**config.mk**
```make
export PLATFORM = asap7
export DESIGN_NAME = instr_stream_encoder
export DESIGN_NICKNAME = d
export VERILOG_FILES = /design/src/rtl/instr_stream_encoder_pkg.sv /design/src/rtl/instr_stream_encoder_fifo.sv /design/src/rtl/instr_stream_encoder.sv
export SDC_FILE = /design/constraint.sdc
export NUM_CORES = 1
export LEC_CHECK = 0
export ABC_AREA = 0
export BUFFER_PORTS_ARGS = -buffer_cell BUFx2_ASAP7_75t_R
export CAP_MARGIN = 5
export CORE_MARGIN = 1.2
export CORE_UTILIZATION = 45
export CORNER = BC
export DETAILED_ROUTE_END_ITERATION = 10
export HOLD_SLACK_MARGIN = 12.0
export PLACE_DENSITY = 0.79
export SYNTH_ARGS = -nofsm -noshare
export SYNTH_HDL_FRONTEND = slang
export SYNTH_SLANG_ARGS = --single-unit
```
**constraint.sdc**
```tcl
# times in ps, capacitances in fF
create_clock -name CLK -period 339 [get_ports CLK]
set_input_delay 50.85 -clock CLK [delete_from_list [all_inputs] [get_ports CLK]]
set_output_delay 50.85 -clock CLK [all_outputs]
set_load 1 [all_outputs]
```
**src/rtl/instr_stream_encoder_pkg.sv**
```systemverilog
// instr_stream_encoder_pkg: ALU op codes, MIPS opcode/funct constants and encoder state encoding
package instr_stream_encoder_pkg;
    typedef enum logic [3:0] {
        ALU_ADD  = 4'd0,
        ALU_ADDU = 4'd1,
        ALU_SUB  = 4'd2,
        ALU_SUBU = 4'd3,
        ALU_AND  = 4'd4,
        ALU_OR   = 4'd5,
        ALU_XOR  = 4'd6,
        ALU_SLL  = 4'd7,
        ALU_SRL  = 4'd8,
        ALU_SRA  = 4'd9,
        ALU_NOP  = 4'd15
    } aluop_t;
    typedef enum logic [2:0] {S_IDLE, S_RUN, S_DRAIN, S_TERM, S_DONE} state_t;
    localparam logic [5:0] OP_RTYPE = 6'b000000;
    localparam logic [5:0] OP_ADDI  = 6'b001000;
    localparam logic [5:0] OP_ADDIU = 6'b001001;
    localparam logic [5:0] OP_ANDI  = 6'b001100;
    localparam logic [5:0] OP_ORI   = 6'b001101;
    localparam logic [5:0] OP_XORI  = 6'b001110;
    localparam logic [5:0] F_ADD    = 6'b100000;
    localparam logic [5:0] F_ADDU   = 6'b100001;
    localparam logic [5:0] F_SUB    = 6'b100010;
    localparam logic [5:0] F_SUBU   = 6'b100011;
    localparam logic [5:0] F_AND    = 6'b100100;
    localparam logic [5:0] F_OR     = 6'b100101;
    localparam logic [5:0] F_XOR    = 6'b100110;
    localparam logic [5:0] F_SLL    = 6'b000000;
    localparam logic [5:0] F_SRL    = 6'b000010;
    localparam logic [5:0] F_SRA    = 6'b000011;
    typedef struct packed {
        logic        ok;
        logic [31:0] word;
    } enc_t;
endpackage

```
**src/rtl/instr_stream_encoder_fifo.sv**
```systemverilog
// sync_fifo: power-of-two circular buffer with occupancy count, async active-low reset
module sync_fifo #(
    parameter int DEPTH = 4,
    parameter int W     = 32
) (
    input  logic                   clk,
    input  logic                   rst_n,
    input  logic                   push,
    input  logic                   pop,
    input  logic [W-1:0]           din,
    output logic [W-1:0]           dout,
    output logic [$clog2(DEPTH):0] count,
    output logic                   full,
    output logic                   empty
);
    localparam int AW = $clog2(DEPTH);
    logic [W-1:0]  mem [DEPTH];
    logic [AW-1:0] wp, rp;
    assign dout  = mem[rp];
    assign full  = count == (AW+1)'(DEPTH);
    assign empty = count == '0;
    always_ff @(posedge clk)
        if (push) mem[wp] <= din;
    always_ff @(posedge clk or negedge rst_n)
        if (!rst_n) begin
            wp    <= '0;
            rp    <= '0;
            count <= '0;
        end else begin
            if (push) wp <= wp + 1'b1;
            if (pop) rp <= rp + 1'b1;
            count <= count + (AW+1)'(push) - (AW+1)'(pop);
        end
endmodule

```
**src/rtl/instr_stream_encoder.sv**
```systemverilog
// instr_stream_encoder: encodes ALU requests into MIPS words and streams them into imem
module instr_stream_encoder
    import instr_stream_encoder_pkg::*;
#(
    parameter int ADDR_W  = 32,
    parameter int DEPTH   = 4,
    parameter bit TERM_EN = 1'b1
) (
    input  logic              CLK,
    input  logic              Reset_L,
    input  logic              start,
    input  logic [ADDR_W-1:0] base_addr,
    input  logic              finish,
    input  logic              req_valid,
    output logic              req_ready,
    input  logic [3:0]        req_aluop,
    input  logic              req_imm_sel,
    input  logic [4:0]        req_rs,
    input  logic [4:0]        req_rt,
    input  logic [4:0]        req_rd,
    input  logic [4:0]        req_shamt,
    input  logic [15:0]       req_imm,
    output logic              imem_we,
    output logic [ADDR_W-1:0] imem_addr,
    output logic [31:0]       imem_wdata,
    input  logic              imem_ready,
    output logic              done,
    output logic              err_sticky,
    output logic [7:0]        err_cnt,
    output logic              addr_wrap
);
    function automatic enc_t encode(input logic [3:0] op, input logic isel, input logic [4:0] rs,
                                    input logic [4:0] rt, input logic [4:0] rd, input logic [4:0] sh,
                                    input logic [15:0] imm);
        enc_t       e;
        logic [5:0] code;
        logic       shift;
        e.ok  = 1'b1;
        code  = '0;
        shift = 1'b0;
        if (isel) begin
            case (op)
                ALU_ADD:  code = OP_ADDI;
                ALU_ADDU: code = OP_ADDIU;
                ALU_AND:  code = OP_ANDI;
                ALU_OR:   code = OP_ORI;
                ALU_XOR:  code = OP_XORI;
                default:  e.ok = 1'b0;
            endcase
            e.word = {code, rs, rt, imm};
        end else begin
            case (op)
                ALU_ADD:  code = F_ADD;
                ALU_ADDU: code = F_ADDU;
                ALU_SUB:  code = F_SUB;
                ALU_SUBU: code = F_SUBU;
                ALU_AND:  code = F_AND;
                ALU_OR:   code = F_OR;
                ALU_XOR:  code = F_XOR;
                ALU_SLL:  begin code = F_SLL; shift = 1'b1; end
                ALU_SRL:  begin code = F_SRL; shift = 1'b1; end
                ALU_SRA:  begin code = F_SRA; shift = 1'b1; end
                default:  e.ok = 1'b0;
            endcase
            e.word = {OP_RTYPE, shift ? 5'd0 : rs, rt, rd, shift ? sh : 5'd0, code};
        end
        return e;
    endfunction

    state_t                   state, state_n;
    enc_t                     enc;
    logic                     accept, push, pop, wr, full, empty;
    logic [31:0]              head;
    logic [$clog2(DEPTH):0]   count;
    logic [ADDR_W:0]          addr_sum;

    assign enc       = encode(req_aluop, req_imm_sel, req_rs, req_rt, req_rd, req_shamt, req_imm);
    assign req_ready = state == S_RUN && !full;
    assign accept    = req_valid && req_ready;
    assign push      = accept && enc.ok;
    assign imem_we   = ((state == S_RUN || state == S_DRAIN) && !empty) || state == S_TERM;
    assign imem_wdata = (imem_we && state != S_TERM) ? head : 32'd0;
    assign wr        = imem_we && imem_ready;
    assign pop       = wr && state != S_TERM;
    assign addr_sum  = {1'b0, imem_addr} + (ADDR_W+1)'(4);
    assign done      = state == S_DONE;

    sync_fifo #(.DEPTH(DEPTH), .W(32)) u_fifo (
        .clk   (CLK),
        .rst_n (Reset_L),
        .push  (push),
        .pop   (pop),
        .din   (enc.word),
        .dout  (head),
        .count (count),
        .full  (full),
        .empty (empty)
    );

    always_comb begin
        state_n = state;
        case (state)
            S_IDLE:  state_n = start ? S_RUN : S_IDLE;
            S_RUN:   state_n = finish ? S_DRAIN : S_RUN;
            S_DRAIN: state_n = count != '0 ? S_DRAIN : (TERM_EN ? S_TERM : S_DONE);
            S_TERM:  state_n = imem_ready ? S_DONE : S_TERM;
            default: state_n = S_IDLE;
        endcase
    end

    always_ff @(posedge CLK or negedge Reset_L)
        if (!Reset_L) begin
            state      <= S_IDLE;
            imem_addr  <= '0;
            err_sticky <= 1'b0;
            err_cnt    <= '0;
            addr_wrap  <= 1'b0;
        end else begin
            state <= state_n;
            if (state == S_IDLE && start) begin
                imem_addr  <= base_addr;
                err_sticky <= 1'b0;
                err_cnt    <= '0;
                addr_wrap  <= 1'b0;
            end else begin
                if (wr) begin
                    imem_addr <= addr_sum[ADDR_W-1:0];
                    if (addr_sum[ADDR_W]) addr_wrap <= 1'b1;
                end
                if (accept && !enc.ok) begin
                    err_sticky <= 1'b1;
                    err_cnt    <= err_cnt + {7'd0, err_cnt != 8'hFF};
                end
            end
        end
endmodule

```
**asap7_excerpts/config.mk**
```make
# From asap7/config.mk (excerpt)
# The design's config.mk overrides what is set with ?=.
export DONT_USE_CELLS          = *x1p*_ASAP7* *xp*_ASAP7*
export DONT_USE_CELLS          += SDF* ICG*
export IO_PLACER_H             ?= M4
export IO_PLACER_V             ?= M5
export MIN_ROUTING_LAYER       ?= M2
export MIN_CLK_ROUTING_LAYER   ?= M4
export MAX_ROUTING_LAYER       ?= M7
```
**asap7_excerpts/tech.lef**
```lef
# From asap7/lef/asap7_tech_1x_201209.lef (excerpt)
LAYER M1
  TYPE ROUTING ;
  DIRECTION VERTICAL ;
  PITCH 0.036 ;
  WIDTH 0.018 ;
END M1
LAYER M2
  TYPE ROUTING ;
  DIRECTION HORIZONTAL ;
  WIDTH 0.018 ;
  PITCH 0.045 0.036 ;
END M2
LAYER M3
  TYPE ROUTING ;
  DIRECTION VERTICAL ;
  PITCH 0.036 ;
  WIDTH 0.018 ;
END M3
LAYER M4
  TYPE ROUTING ;
  DIRECTION HORIZONTAL ;
  PITCH 0.048 ;
  WIDTH 0.024 ;
END M4
LAYER M5
  TYPE ROUTING ;
  DIRECTION VERTICAL ;
  PITCH 0.048 ;
  WIDTH 0.024 ;
END M5
LAYER M6
  TYPE ROUTING ;
  DIRECTION HORIZONTAL ;
  PITCH 0.064 ;
  WIDTH 0.032 ;
END M6
LAYER M7
  TYPE ROUTING ;
  DIRECTION VERTICAL ;
  PITCH 0.064 ;
  WIDTH 0.032 ;
  TYPE ROUTING ;
  DIRECTION VERTICAL ;
END M7
# From asap7/lef/asap7sc7p5t_28_R_1x_220121a.lef (excerpt)
SITE asap7sc7p5t
  CLASS CORE ;
  SIZE 0.054 BY 0.270 ;
END asap7sc7p5t
```
**asap7_excerpts/setRC.tcl**
```tcl
# From asap7/setRC.tcl (excerpt)
# kohm/um and fF/um, for estimates until the routed wires are extracted.
set_layer_rc -layer M2 -resistance 4.62311E-02 -capacitance 1.84542E-01
set_layer_rc -layer M3 -resistance 3.63251E-02 -capacitance 1.53955E-01
set_layer_rc -layer M4 -resistance 2.03083E-02 -capacitance 1.89434E-01
set_layer_rc -layer M5 -resistance 1.93005E-02 -capacitance 1.71593E-01
set_layer_rc -layer M6 -resistance 1.18619E-02 -capacitance 1.76146E-01
set_layer_rc -layer M7 -resistance 1.25311E-02 -capacitance 1.47030E-01
set_wire_rc -signal -resistance 3.23151E-02 -capacitance 1.73323E-01
set_wire_rc -clock -resistance 5.13971E-02 -capacitance 1.44549E-01
```
**asap7_excerpts/cells.lib**
```liberty
/* An excerpt, not the whole library; the values are those that the flow read. It holds, for a
   selection of cell families, the type with the most total area after synthesis of run 1. Some
   cells of the worst setup path after layout of run 1 are included. Some of that path's arcs have
   their delay table, in full. Units and nominal conditions, the same in each file, are given once.
   Everything else is left out. */
/* asap7/lib/NLDM/asap7sc7p5t_INVBUF_RVT_FF_nldm_220122.lib.gz */
library (asap7sc7p5t_INVBUF_RVT_FF_nldm_211120) {
  delay_model : table_lookup;
  capacitive_load_unit (1,ff);
  leakage_power_unit : "1pW";
  time_unit : "1ps";
  voltage_unit : "1V";
  nom_temperature : 0;
  nom_voltage : 0.77;
  operating_conditions (PVT_0P77V_0C) {
    process : 1;
    temperature : 0;
    voltage : 0.77;
  }
  lu_table_template (delay_template_7x7_x1) {
    variable_1 : input_net_transition;
    variable_2 : total_output_net_capacitance;
  }
  cell (BUFx3_ASAP7_75t_R) {
    area : 0.08748;
    pin (Y) {
      direction : output;
      function : "A";
      max_capacitance : 92.16;
      timing () {
        related_pin : "A";
        timing_sense : positive_unate;
        timing_type : combinational;
        cell_rise (delay_template_7x7_x1) {
          index_1 ("5, 10, 20, 40, 80, 160, 320");
          index_2 ("1.44, 2.88, 5.76, 11.52, 23.04, 46.08, 92.16");
          values ( \
            "11.5991, 13.2707, 16.1685, 21.4832, 31.7658, 52.1587, 92.8633", \
            "13.1278, 14.7776, 17.6644, 22.9715, 33.2555, 53.6453, 94.3518", \
            "15.8255, 17.495, 20.3944, 25.6585, 35.9459, 56.3511, 97.0527", \
            "19.397, 21.1285, 24.0605, 29.4169, 39.6587, 60.0748, 100.767", \
            "24.01, 25.8579, 28.8689, 34.2457, 44.549, 64.9698, 105.804", \
            "29.7434, 31.8028, 35.0564, 40.4207, 50.6544, 71.1613, 111.883", \
            "36.184, 38.5544, 42.1955, 48.0169, 58.3653, 78.6883, 119.356" \
          );
        }
      }
    }
    pin (A) {
      direction : input;
      capacitance : 0.693513;
    }
  }
  cell (INVx1_ASAP7_75t_R) {
    area : 0.04374;
    leakage_power () {
      value : 32.6162;
    }
    pin (Y) {
      direction : output;
      function : "!A";
      max_capacitance : 46.08;
    }
    pin (A) {
      direction : input;
      capacitance : 0.683716;
    }
  }
}
/* asap7/lib/NLDM/asap7sc7p5t_OA_RVT_FF_nldm_211120.lib.gz */
library (asap7sc7p5t_OA_RVT_FF_nldm_211120) {
  cell (OA211x2_ASAP7_75t_R) {
    area : 0.11664;
    leakage_power () {
      value : 109.87;
    }
    pin (Y) {
      direction : output;
      function : "(A1 * B * C) + (A2 * B * C)";
      max_capacitance : 92.16;
    }
    pin (A1) {
      direction : input;
      capacitance : 0.541166;
    }
    pin (A2) {
      direction : input;
      capacitance : 0.570419;
    }
    pin (B) {
      direction : input;
      capacitance : 0.437017;
    }
    pin (C) {
      direction : input;
      capacitance : 0.447261;
    }
  }
}
/* asap7/lib/NLDM/asap7sc7p5t_SEQ_RVT_FF_nldm_220123.lib */
library (asap7sc7p5t_SEQ_RVT_FF_nldm_220123) {
  lu_table_template (delay_template_7x7) {
    variable_1 : input_net_transition;
    variable_2 : total_output_net_capacitance;
  }
  cell (DFFASRHQNx1_ASAP7_75t_R) {
    area : 0.37908;
    pin (QN) {
      direction : output;
      function : "IQN";
      max_capacitance : 46.08;
      timing () {
        related_pin : "CLK";
        timing_sense : non_unate;
        timing_type : rising_edge;
        cell_rise (delay_template_7x7) {
          index_1 ("5, 10, 20, 40, 80, 160, 320");
          index_2 ("0.72, 1.44, 2.88, 5.76, 11.52, 23.04, 46.08");
          values ( \
            "36.9439, 40.4758, 46.3054, 55.9834, 72.4464, 103.23, 163.707", \
            "38.459, 42.001, 47.8334, 57.5094, 74.0094, 104.727, 165.441", \
            "41.1668, 44.7092, 50.5411, 60.2201, 76.7139, 107.432, 168.159", \
            "45.1073, 48.6359, 54.4694, 64.1477, 80.6348, 111.372, 172.001", \
            "50.24, 53.786, 59.6159, 69.2883, 85.7843, 116.456, 177.253", \
            "56.9003, 60.432, 66.263, 75.9417, 92.3965, 123.158, 183.723", \
            "64.9872, 68.507, 74.3301, 83.9773, 100.474, 131.281, 191.669" \
          );
        }
      }
    }
    pin (CLK) {
      direction : input;
      capacitance : 0.503152;
    }
    pin (D) {
      direction : input;
      capacitance : 0.623429;
    }
    pin (RESETN) {
      direction : input;
      capacitance : 0.802909;
    }
    pin (SETN) {
      direction : input;
      capacitance : 1.16446;
    }
    ff (IQN,IQNN) {
      clear : "!SETN";
      clocked_on : "CLK";
      next_state : "!D";
      preset : "!RESETN";
    }
  }
  cell (DFFHQNx1_ASAP7_75t_R) {
    area : 0.2916;
    leakage_power () {
      value : 150.698;
    }
    pin (QN) {
      direction : output;
      function : "IQN";
      max_capacitance : 46.08;
    }
    pin (CLK) {
      direction : input;
      capacitance : 0.52201;
    }
    pin (D) {
      direction : input;
      capacitance : 0.62135;
    }
    ff (IQN,IQNN) {
      clocked_on : "CLK";
      next_state : "!D";
    }
  }
}
```
Word-level counts from Yosys, hierarchy flattened
Memories as Yosys holds them, arrays and structs flattened.
Cells that the tools add are included.
{"block": "classes", "muxes": 26, "n_addsub": 6, "n_reduce_logical": 25, "n_eq_ne": 16}
{"op": "$mux 32", "count": 3}
{"op": "$pmux 6 s9", "count": 1}
{"op": "$add 32x3->33 const B", "count": 1}
{"op": "$mux 33", "count": 1}
{"op": "$pmux 4 s5", "count": 1}
{"op": "$eq 4x3->1 const B", "count": 4}
{"op": "$mux 8", "count": 2}
{"op": "$mux 1", "count": 13}
{"op": "$pmux 3 s4", "count": 1}
{"op": "$mux 5", "count": 2}
{"op": "$reduce_or 10->1", "count": 1}
{"op": "$logic_and 1x1->1", "count": 9}
{"op": "$add 8x1->8", "count": 1}
{"op": "$eq 4x2->1 const B", "count": 2}
{"op": "$eq 4x4->1 const B", "count": 2}
{"op": "$ne 8x8->1 const B", "count": 1}
{"op": "$eq 3x2->1 const B", "count": 2}
{"op": "$eq 3x3->1 const B", "count": 2}
{"op": "$logic_not 3->1", "count": 2}
{"op": "$reduce_bool 2->1", "count": 3}
{"op": "$reduce_or 5->1", "count": 1}
{"op": "$add 2x1->2 const B", "count": 2}
{"op": "$eq 4x1->1 const B", "count": 1}
{"op": "$logic_not 4->1", "count": 1}
{"op": "other kinds (11)", "count": 14}
{"block": "word_totals", "register_bits": 52, "in_bits": 79, "elab_cells": 82, "mem_bits_rw": 128, "memories": 1}
{"name": "u_fifo.mem", "words": 4, "width": 32, "read_ports": 1, "rd_ports_with_merged_regs": 0, "write_ports": 1, "line": "instr_stream_encoder_fifo.sv:17", "source": "logic [W-1:0] mem [DEPTH];"}

Logic depth before layout (Yosys ltp)
Gate-level depths: netlist of run 1.
{"block": "depth", "ltp_word": 10, "depth_mapped": 10}

Modules after synthesis
From an unflattened synthesis of run 1, not the netlist that was laid out.
{"block": "hier_totals", "hier_cells": 1179, "hier_area_um2": 145.523}
{"module": "sync_fifo", "area_each_um2": 92.816, "n_inst": 1, "seq_area_each_um2": 39.978, "cells_each": 740}
{"module": "instr_stream_encoder", "area_each_um2": 52.707, "n_inst": 1, "seq_area_each_um2": 17.059, "cells_each": 439}

Worst setup path before layout of run 1
Ideal clock, no wire load.
{"block": "synth_path", "path_type": "register to register", "startpoint": "register state[0]", "endpoint": "register u_fifo.count[2]", "period_less_slack_ps": 275.2, "required_time_ps": 324.3, "path_stages_with_launch": 11, "path_slack_ps": 63.8, "arrival_ps": 260.5, "setup_time_ps": 14.7, "cell_sequence": "DFFASRHQNx1 -> INVx1 -> OA211x2 -> BUFx2 -> NAND2x1 -> BUFx3 -> BUFx3 -> NOR3x1 -> FAx1 -> XNOR2x2 -> XNOR2x2"}
{"block": "synth_via", "word_cells_on_any_way": 14}
{"element": "start, declared", "line": "instr_stream_encoder.sv:70", "source": "state_t state, state_n;"}
{"element": "start signal, assigned", "line": "instr_stream_encoder.sv:119", "source": "state <= state_n;"}
{"element": "$eq 3x1->1", "line": "instr_stream_encoder.sv:78", "source": "assign req_ready = state == S_RUN && !full;"}
{"element": "$logic_and 1x1->1", "line": "instr_stream_encoder.sv:78"}
{"element": "via req_ready", "line": "instr_stream_encoder.sv:15", "source": "output logic req_ready,"}
{"element": "$logic_and 1x1->1", "line": "instr_stream_encoder.sv:79", "source": "assign accept = req_valid && req_ready;"}
{"element": "$logic_and 1x1->1", "line": "instr_stream_encoder.sv:80", "source": "assign push = accept && enc.ok;"}
{"element": "$add 3x1->3", "line": "instr_stream_encoder_fifo.sv:32", "source": "count <= count + (AW+1)'(push) - (AW+1)'(pop);"}
{"element": "$sub 3x1->3", "line": "instr_stream_encoder_fifo.sv:32"}
{"element": "end signal, assigned", "line": "instr_stream_encoder_fifo.sv:32"}
{"element": "end, declared", "line": "instr_stream_encoder_fifo.sv:12", "source": "output logic [$clog2(DEPTH):0] count,"}
The timed path passes the listed nets, and every way through them passes these cells.
A chain may end at the register's enable or synchronous reset.

Final worst setup path of run 1
{"block": "layout_path", "startpoint": "register state[1]", "endpoint": "output port imem_wdata[0]"}
{"block": "layout_via", "elab_chain_cells": 6, "word_cells_on_any_way": 9}
{"element": "$eq 3x1->1 or $eq 3x2->1 (tied branches)", "line": "instr_stream_encoder.sv:81", "source": "assign imem_we = ((state == S_RUN || state == S_DRAIN) && !empty) || state == S_TERM;"}
{"element": "$logic_or 1x1->1", "line": "instr_stream_encoder.sv:81"}
{"element": "$logic_and 1x1->1", "line": "instr_stream_encoder.sv:81"}
{"element": "$logic_or 1x1->1", "line": "instr_stream_encoder.sv:81"}
{"element": "$logic_and 1x1->1 *", "line": "instr_stream_encoder.sv:82", "source": "assign imem_wdata = (imem_we && state != S_TERM) ? head : 32'd0;"}
{"element": "$mux 32 *", "line": "instr_stream_encoder.sv:82"}
{"element": "end, declared", "line": "instr_stream_encoder.sv:25", "source": "output logic [31:0] imem_wdata,"}
Every way passes the cells marked *; elsewhere a longest branch is shown, timed or not.

Use of the excerpt's cells after synthesis of run 1
{"lib_cell": "DFFHQNx1", "count": 120, "area_um2": 34.992}
{"lib_cell": "DFFASRHQNx1", "count": 52, "area_um2": 19.712}
{"lib_cell": "OA211x2", "count": 75, "area_um2": 8.748}
{"lib_cell": "INVx1", "count": 153, "area_um2": 6.692}
{"lib_cell": "BUFx3", "count": 11, "area_um2": 0.962}
{"lib_cell": "types not in the excerpt (36)", "count": 681, "area_um2": 70.961}
{"lib_cell": "total", "count": 1092, "area_um2": 142.068}

Cell delays on the worst setup path of the routed design of run 1
Loads are pin plus wire capacitance. Wire resistance can move a delay away from a plain table lookup.
{"block": "layout_launch", "path_type": "register to output", "launch_clk_at_ps": 62.8}
{"lib_cell": "DFFASRHQNx1", "arc": "CLK to QN", "edges": "rise to rise", "input_wire_delay_ps": 0.0, "in_slew_ps": 14.2, "load_cap_fF": 8.45, "arc_delay_ps": 65.6}
{"lib_cell": "XOR2x2", "arc": "B to Y", "edges": "rise to rise", "input_wire_delay_ps": 1.2, "in_slew_ps": 61.9, "load_cap_fF": 1.47, "arc_delay_ps": 36.3}
{"lib_cell": "AND3x1", "arc": "C to Y", "edges": "rise to rise", "input_wire_delay_ps": 0.1, "in_slew_ps": 9.8, "load_cap_fF": 2.15, "arc_delay_ps": 22.5}
{"lib_cell": "BUFx3", "arc": "A to Y", "edges": "rise to rise", "input_wire_delay_ps": 0.1, "in_slew_ps": 18.3, "load_cap_fF": 31.38, "arc_delay_ps": 37.2}
{"lib_cell": "OA21x2", "arc": "B to Y", "edges": "rise to rise", "input_wire_delay_ps": 12.7, "in_slew_ps": 81.1, "load_cap_fF": 0.70, "arc_delay_ps": 24.4}
{"lib_cell": "BUFx2", "arc": "A to Y", "edges": "rise to rise", "input_wire_delay_ps": 0.0, "in_slew_ps": 7.9, "load_cap_fF": 1.16, "arc_delay_ps": 13.3}
{"block": "layout_path_end", "arrival_ps": 276.4, "required_time_ps": 288.1, "path_slack_ps": 11.8}

==> run summary, run 1 <==
Worst setup SP type = register
Relative slew slack = 0.4569
Largest net degree at the start of global routing = 54
Max-Cap Viols = 0
Post-CTS setup buffer count = 0
Clock Latency Late Sink = 64 ps
Run status = completed
Seq cells post-synth = 172
Root buf cell = BUFx4
Setup tns final = 0 ps
CP arrival = 276 ps
Hold Path Sink = u_fifo.mem[1][8]
Fmax = 3056 MHz
Proportion of layout cells with a drive suffix above 1 = 0.4058
Crit Path Class = reg2out
Async S/R FF share, synth = 0.3023
Layout area overhead = 16.51%
Most frequent cells in the layout = 212 x BUFx2, 153 x INVx1, 120 x DFFHQNx1
Clock sink count = 172
Post-layout util = 0.5325
Post-CTS sizing = 0
Leakage = 91.61 nW
RePlAce Congestion = 0.5553
First-pass GRT wire length = 5150 µm
CTS max path bufs = 2
Critical Path RT = 288 ps
Initial Util = 0.4570
RSZ-0062 raised after global routing = no
Aggregate global routing overflow = 0
Peak supply drop = 6.717 mV
Reg-to-Reg End = u_fifo.mem[1][6]
Commonest non-fill, non-tap cell in the layout = BUFx2
H-tree depth = 4
Hold wc startpoint = req_shamt[2]
Max FO, Critical Path = 32
Cts hold-fix bufs = 55
Clock Skew = 4.055 ps
Critical path endpoint category = output port
Fin. max-slew vios = 0
Vias post-DR = 10860
CP max stage delay = 66 ps
Yosys cell types = 41
Area contributors post-synth = DFFHQNx1 25%, DFFASRHQNx1 14%, OA211x2 6.2%
Synthesis warning total = 1
Tmin final = 327.2 ps
Nets = 1379
Hold Path Depth = 4
Antenna Cells = 0
Crit share post-route = 0.9653
Slew @ Worst Pin = 173.8 ps
Register area share after synthesis = 0.3851
Core area = 310.8 µm²
WL M2 = 1183 µm
Drt total wl = 3323 µm
Reg2reg start = state[1]
Number of global-route vias before repair = 10040
Wire length on M4 = 415 µm
DIE HEIGHT = 20.17 µm
CTS tree = built
Average wire per standard cell = 2.306 µm
Final Hold Vio Count = 0
FF-to-FF setup slack = 69 ps
FF-to-FF path depth = 6
Power per cell area = 28340 nW/µm²
FP Rows = 65
Post-DP Area = 154.2 µm²
Post-Syn Area per Cell = 0.1301 µm²
Critical Path, Cell by Cell = XOR2x2 -> AND3x1 -> BUFx3 -> OA21x2 -> BUFx2
Io pins = 156
Post-synth top area share = 0.2463
Min-delay worst type = in2reg
Finished Cell Area = 165.5 µm²
Die ar. = 406.7 µm²
Top_reg_cell synth = DFFHQNx1
Via density = 7.534
Final ANT Viol Nets = 0
Pre-antenna DRT Iters = 5
DP HPWL = 2181 µm
Port Buffers = 153
Num CTS Buffers = 17
DR WL M3 = 1624 µm
Width of the chip = 20.17 µm
Fill count = 1487
Post-synthesis cell count = 1092
Drt initial violations = 316
CTS clk-pin slew, worst paths = 16 ps
# setup viols final = 0
Number of remaining DRC errors = 0
Total GRT Usage = 0.09758
Synth area leader = DFFHQNx1
Post-Syn Area = 142.1 µm²
Slowest CP cell = DFFASRHQNx1
-- cell type report --
type	instances	area, µm²	area share
inverter	153	6.692	0.04043
clock buffer	19	4.243	0.02563
timing repair buffer	239	18.11	0.1094
clock inverter	12	2.799	0.01691
multi-input combinational	662	72.83	0.4400
tie	54	2.362	0.01427
sequential	172	54.70	0.3305
tap	130	3.791	0.02290
-- through the flow --
stage | setup WS (ps) | power, W | hold slack (ps) | cells
final | 11.77 | 0.004691 | 14.73 | 1441
after global placement | 78.08 | 0.003921 | 34.86 | 1351
after global routing | 1.663 | 0.004841 | 12.85 | 1441
after detailed placement | 75.05 | 0.003945 | 34.93 | 1351
after floorplan | 63.79 | 0.003512 | 33.95 | 1144
after CTS | 13.60 | 0.004689 | 12.58 | 1437
-- layer usage --
layer,up-vias,part of all wire,track usage
M7,-,0,0
M3,737,0.49,0.1992
M1,4163,-,-
M2,5863,0.36,0.2120
M5,0,0.030,0.02256
M6,0,0,0
M4,94,0.12,0.04181
-- cells by family after synthesis --
family | count (synthesis) | share of synthesized area
AOI/OAI and AO/OA | 327 | 0.2745
xor gates and xnor gates | 23 | 0.02607
adders and majority gates | 2 | 0.002360
buffers and inverters | 256 | 0.1021
DFF | 172 | 0.3851
other | 2 | 0.0006158
and+or+nand+nor | 310 | 0.2093
-- flip-flops by register name, indices dropped and copies added, names as in the netlist --
signal,count
imem_addr,32
u_fifo.mem,120
u_fifo.rp,2
err_cnt,8
state,3
u_fifo.count,3
err_sticky,1
addr_wrap,1
u_fifo.wp,2
-- synth_stat cells, types with 2 or more instances --
library cell and count:
INVx1 153, DFFHQNx1 120, BUFx2 90, OA21x2 77, OA211x2 75, NAND2x1 71, OR4x1 62, AOI21x1 53
DFFASRHQNx1 52, AO21x1 47, AND4x1 43, AND2x2 41, OAI21x1 30, OR3x1 28, OA31x2 25, OR5x1 20
XNOR2x2 20, AND3x1 13, OR2x2 13, BUFx3 11, NOR2x1 9, AOI22x1 6, AO22x1 3, AO31x2 3
NOR3x1 3, AND5x1 2, AO32x1 2, AOI211x1 2, BUFx6f 2, NAND3x1 2, OAI22x1 2, OR4x2 2
XOR2x2 2
-- worst max-delay path, delay by kind of cell (launching register included) --
family          cells  cell delay (ps)
buf+inv             2               50
simple gates        1               23
xor+xnor            1               36
flops               1               66
compound gates      1               24
-- power breakdown --
group	internal [W]	leakage, nW	switching [W]
clock	0.000390	5.26	0.000351
sequential	0.00137	23.8	0.000308
combinational	0.00118	62.6	0.00109
total	0.00295	91.6	0.00175
-- worst max-delay path by stage --
stage | from | to | slack (ps) | cells after the start
6_report | state[1] | imem_wdata[0] | 12 | 5
5_1_grt | state[1] | imem_wdata[16] | 2 | 5
4_1_cts | state[1] | imem_wdata[20] | 14 | 5
3_5_place_dp | state[1] | u_fifo.mem[3][8] | 75 | 6
3_3_place_gp | state[1] | u_fifo.mem[3][25] | 78 | 6
2_1_floorplan | state[0] | u_fifo.count[2] | 64 | 10
Note: power is estimated with default switching activity, not from simulation.
==> run 2, diff against run 1 <==
ABC_AREA = unset   (was 0)
GPL_TIMING_DRIVEN = 1   (was unset)
PLACE_DENSITY = 0.67   (was 0.79)
==> run summary, run 2 (synthesis results as in run 1) <==
Net Sw Frac = 0.3785 (was 0.3721)
Num CTS Buffers = 17 (unchanged)
Vias post-DR = 10730 (was 10860)
Drt initial violations = 357 (was 316)
Fin. max-slew vios = 0 (unchanged)
Number of remaining DRC errors = 0 (unchanged)
M4 Track Usage GR = 0.03639 (was 0.04181)
Core area = 310.8 µm² (unchanged)
Total GRT Usage = 0.09616 (was 0.09758)
Tmin final = 314.3 ps (was 327.2 ps)
CTS tree = built (unchanged)
Critical Path RT = 288 ps (about the same)
Slowest CP cell = DFFASRHQNx1 (unchanged)
Fill count = 1631 (was 1487)
Power per cell area = 28140 nW/µm² (was 28340 nW/µm²)
Number of global-route vias before repair = 9817 (was 10040)
GR Util M2 = 0.2187 (was 0.2120)
Min-delay worst type = in2reg (unchanged)
Area occupied by multi-input gates = 72.89 µm² (was 72.83 µm²)
Run status = completed (unchanged)
Critical path endpoint category = output port (unchanged)
Relative slew slack = 0.4175 (was 0.4569)
Slew @ Worst Pin = 186.4 ps (was 173.8 ps)
Wire length on M4 = 334 µm (was 415 µm)
Setup ws final = 24.66 ps (was 11.77 ps)
Sw Pwr = 0.001756 W (was 0.001745 W)
Fmax = 3181 MHz (was 3056 MHz)
Reg2reg start = state[0] (was state[1])
Final ANT Viol Nets = 0 (unchanged)
Leakage = 91.37 nW (was 91.61 nW)
CTS clk-pin slew, worst paths = 17 ps (was 16 ps)
Clock Latency Late Sink = 64 ps (about the same)
RSZ-0062 raised after global routing = no (unchanged)
FF-to-FF setup slack = 48 ps (was 69 ps)
Setup tns final = 0 ps (unchanged)
Post-layout util = 0.5304 (was 0.5325)
Layout area overhead = 16.05% (was 16.51%)
Aggregate global routing overflow = 0 (unchanged)
Initial Util = 0.4570 (unchanged)
Most frequent cells in the layout = 208 x BUFx2, 153 x INVx1, 120 x DFFHQNx1 (was 212 x BUFx2, 153 x INVx1, 120 x DFFHQNx1)
Global-route layer with the greatest usage = M2 (unchanged)
DR WL M3 = 1618 µm (was 1624 µm)
Average wire per standard cell = 2.291 µm (was 2.306 µm)
Proportion of layout cells with a drive suffix above 1 = 0.4038 (was 0.4058)
Largest delay share family, worst path = flip-flops (unchanged)
Part of the power in registers = 0.357 (was 0.358)
FP Rows = 65 (unchanged)
CP max stage delay = 58 ps (was 66 ps)
RePlAce Congestion = 0.5265 (was 0.5553)
Clock sink count = 172 (unchanged)
Hold Path Depth = 4 (unchanged)
# setup viols final = 0 (unchanged)
Die ar. = 406.7 µm² (unchanged)
DP HPWL = 2177 µm (was 2181 µm)
Buf/Inv on CP = 2 (unchanged)
First-pass GRT wire length = 5084 µm (was 5150 µm)
Final std cells w/o fill = 1435 (was 1441)
Hold Path Sink = u_fifo.mem[0][25] (was u_fifo.mem[1][8])
H-tree depth = 4 (unchanged)
GR Util M3 = 0.1950 (was 0.1992)
Antenna Cells = 0 (unchanged)
Nets = 1372 (was 1379)
Largest register FFs = 120 (unchanged)
Reg-to-Reg End = u_fifo.mem[0][7] (was u_fifo.mem[1][6])
Io pins = 156 (unchanged)
Crit share post-route = 0.9273 (was 0.9653)
Drt total wl = 3288 µm (was 3323 µm)
Max-Cap Viols = 0 (unchanged)
Commonest non-fill, non-tap cell in the layout = BUFx2 (unchanged)
Width of the chip = 20.17 µm (unchanged)
Port Buffers = 153 (unchanged)
Register area = 54.70 µm² (unchanged)
DIE HEIGHT = 20.17 µm (unchanged)
Critical Path, Cell by Cell = XOR2x2 -> AND3x1 -> BUFx3 -> OA21x2 -> BUFx2 (unchanged)
Hold wc startpoint = req_rs[4] (was req_shamt[2])
Pint = 0.002883 W (was 0.002945 W)
Worst setup SP type = register (unchanged)
Clock Skew = 4.530 ps (was 4.055 ps)
Peak supply drop = 11.13 mV (was 6.717 mV)
Pre-CTS WS = 77.40 ps (was 75.05 ps)
Combinational share of power = 0.491 (was 0.484)
Via density = 7.480 (was 7.534)
Max FO, Critical Path = 32 (unchanged)
CP arrival = 263 ps (was 276 ps)
Top Registers = u_fifo.mem (120), imem_addr (32), err_cnt (8) (unchanged)
FF-to-FF path depth = 6 (unchanged)
Inst Count DP = 1346 (was 1351)
Largest net degree at the start of global routing = 85 (was 54)
WL M2 = 1267 µm (was 1183 µm)
Crit Path Class = reg2out (unchanged)
Final Hold Vio Count = 0 (unchanged)
Pre-antenna DRT Iters = 4 (was 5)
Clock share of power = 0.152 (was 0.158)
CTS max path bufs = 2 (unchanged)
Top reg by flops = u_fifo.mem (unchanged)
Root buf cell = BUFx4 (unchanged)
==> run 2: how the worst max path moves through the flow <==
stage / start / end / slack [ps] / cells after the start
after floorplan: state[0] / u_fifo.count[2] / 64 / 10
after global placement: state[1] / u_fifo.mem[0][21] / 78 / 6
after detailed placement: req_imm_sel / u_fifo.mem[3][24] / 77 / 5
after CTS: state[1] / imem_wdata[20] / 13 / 5
after global routing: u_fifo.rp[0] / imem_wdata[10] / 8 / 5
final: state[0] / imem_wdata[0] / 25 / 5
==> run 2: per-layer routing <==
metal,vias up,part of all wire
M7,-,0
M6,0,0
M5,0,0.021
M4,76,0.10
M3,563,0.49
M2,5946,0.39
M1,4149,-
==> run 2: worst register-to-register path: stages (launching register included) <==
cell	delay, ps
DFFASRHQNx1	57
INVx1	23
OA211x2	41
NAND2x2	32
BUFx6f	31
OA31x2	96
AOI21x1	7
==> run 2: area by class of cell <==
cell class,count,area share
repair buffers,232,0.1079
tie cells,54,0.01433
well taps,130,0.02299
multi-input cells,662,0.4421
clock inverters,15,0.01990
inverters,153,0.04059
clock buffers,17,0.02043
flip-flops and latches,172,0.3318
==> run 2: timing repair <==
action,CTS,global route
setup buffers,0,2
setup endpoints to repair,0,4
gates resized for setup,0,1
hold endpoints to repair,59,6
hold buffers,51,4
==> run 2: stage by stage <==
stage	area, µm²	hold WS (ps)	total power [W]
after floorplan	144.3	33.95	0.003512
final	164.9	13.93	0.004639
after global routing	164.9	12.93	0.004798
after CTS	164.3	12.83	0.004636
after global placement	154.0	34.98	0.003923
after detailed placement	154.0	34.93	0.003936
==> run 2: power by group through the flow <==
stage | sequential (W) | combinational (W) | clock, W
4_1_cts | 0.00166 | 0.00227 | 0.000705
6_report | 0.00166 | 0.00228 | 0.000703
3_5_place_dp | 0.00169 | 0.00225 | 0
5_1_grt | 0.00168 | 0.00239 | 0.000729
3_3_place_gp | 0.00168 | 0.00224 | 0
2_1_floorplan | 0.00164 | 0.00187 | 0
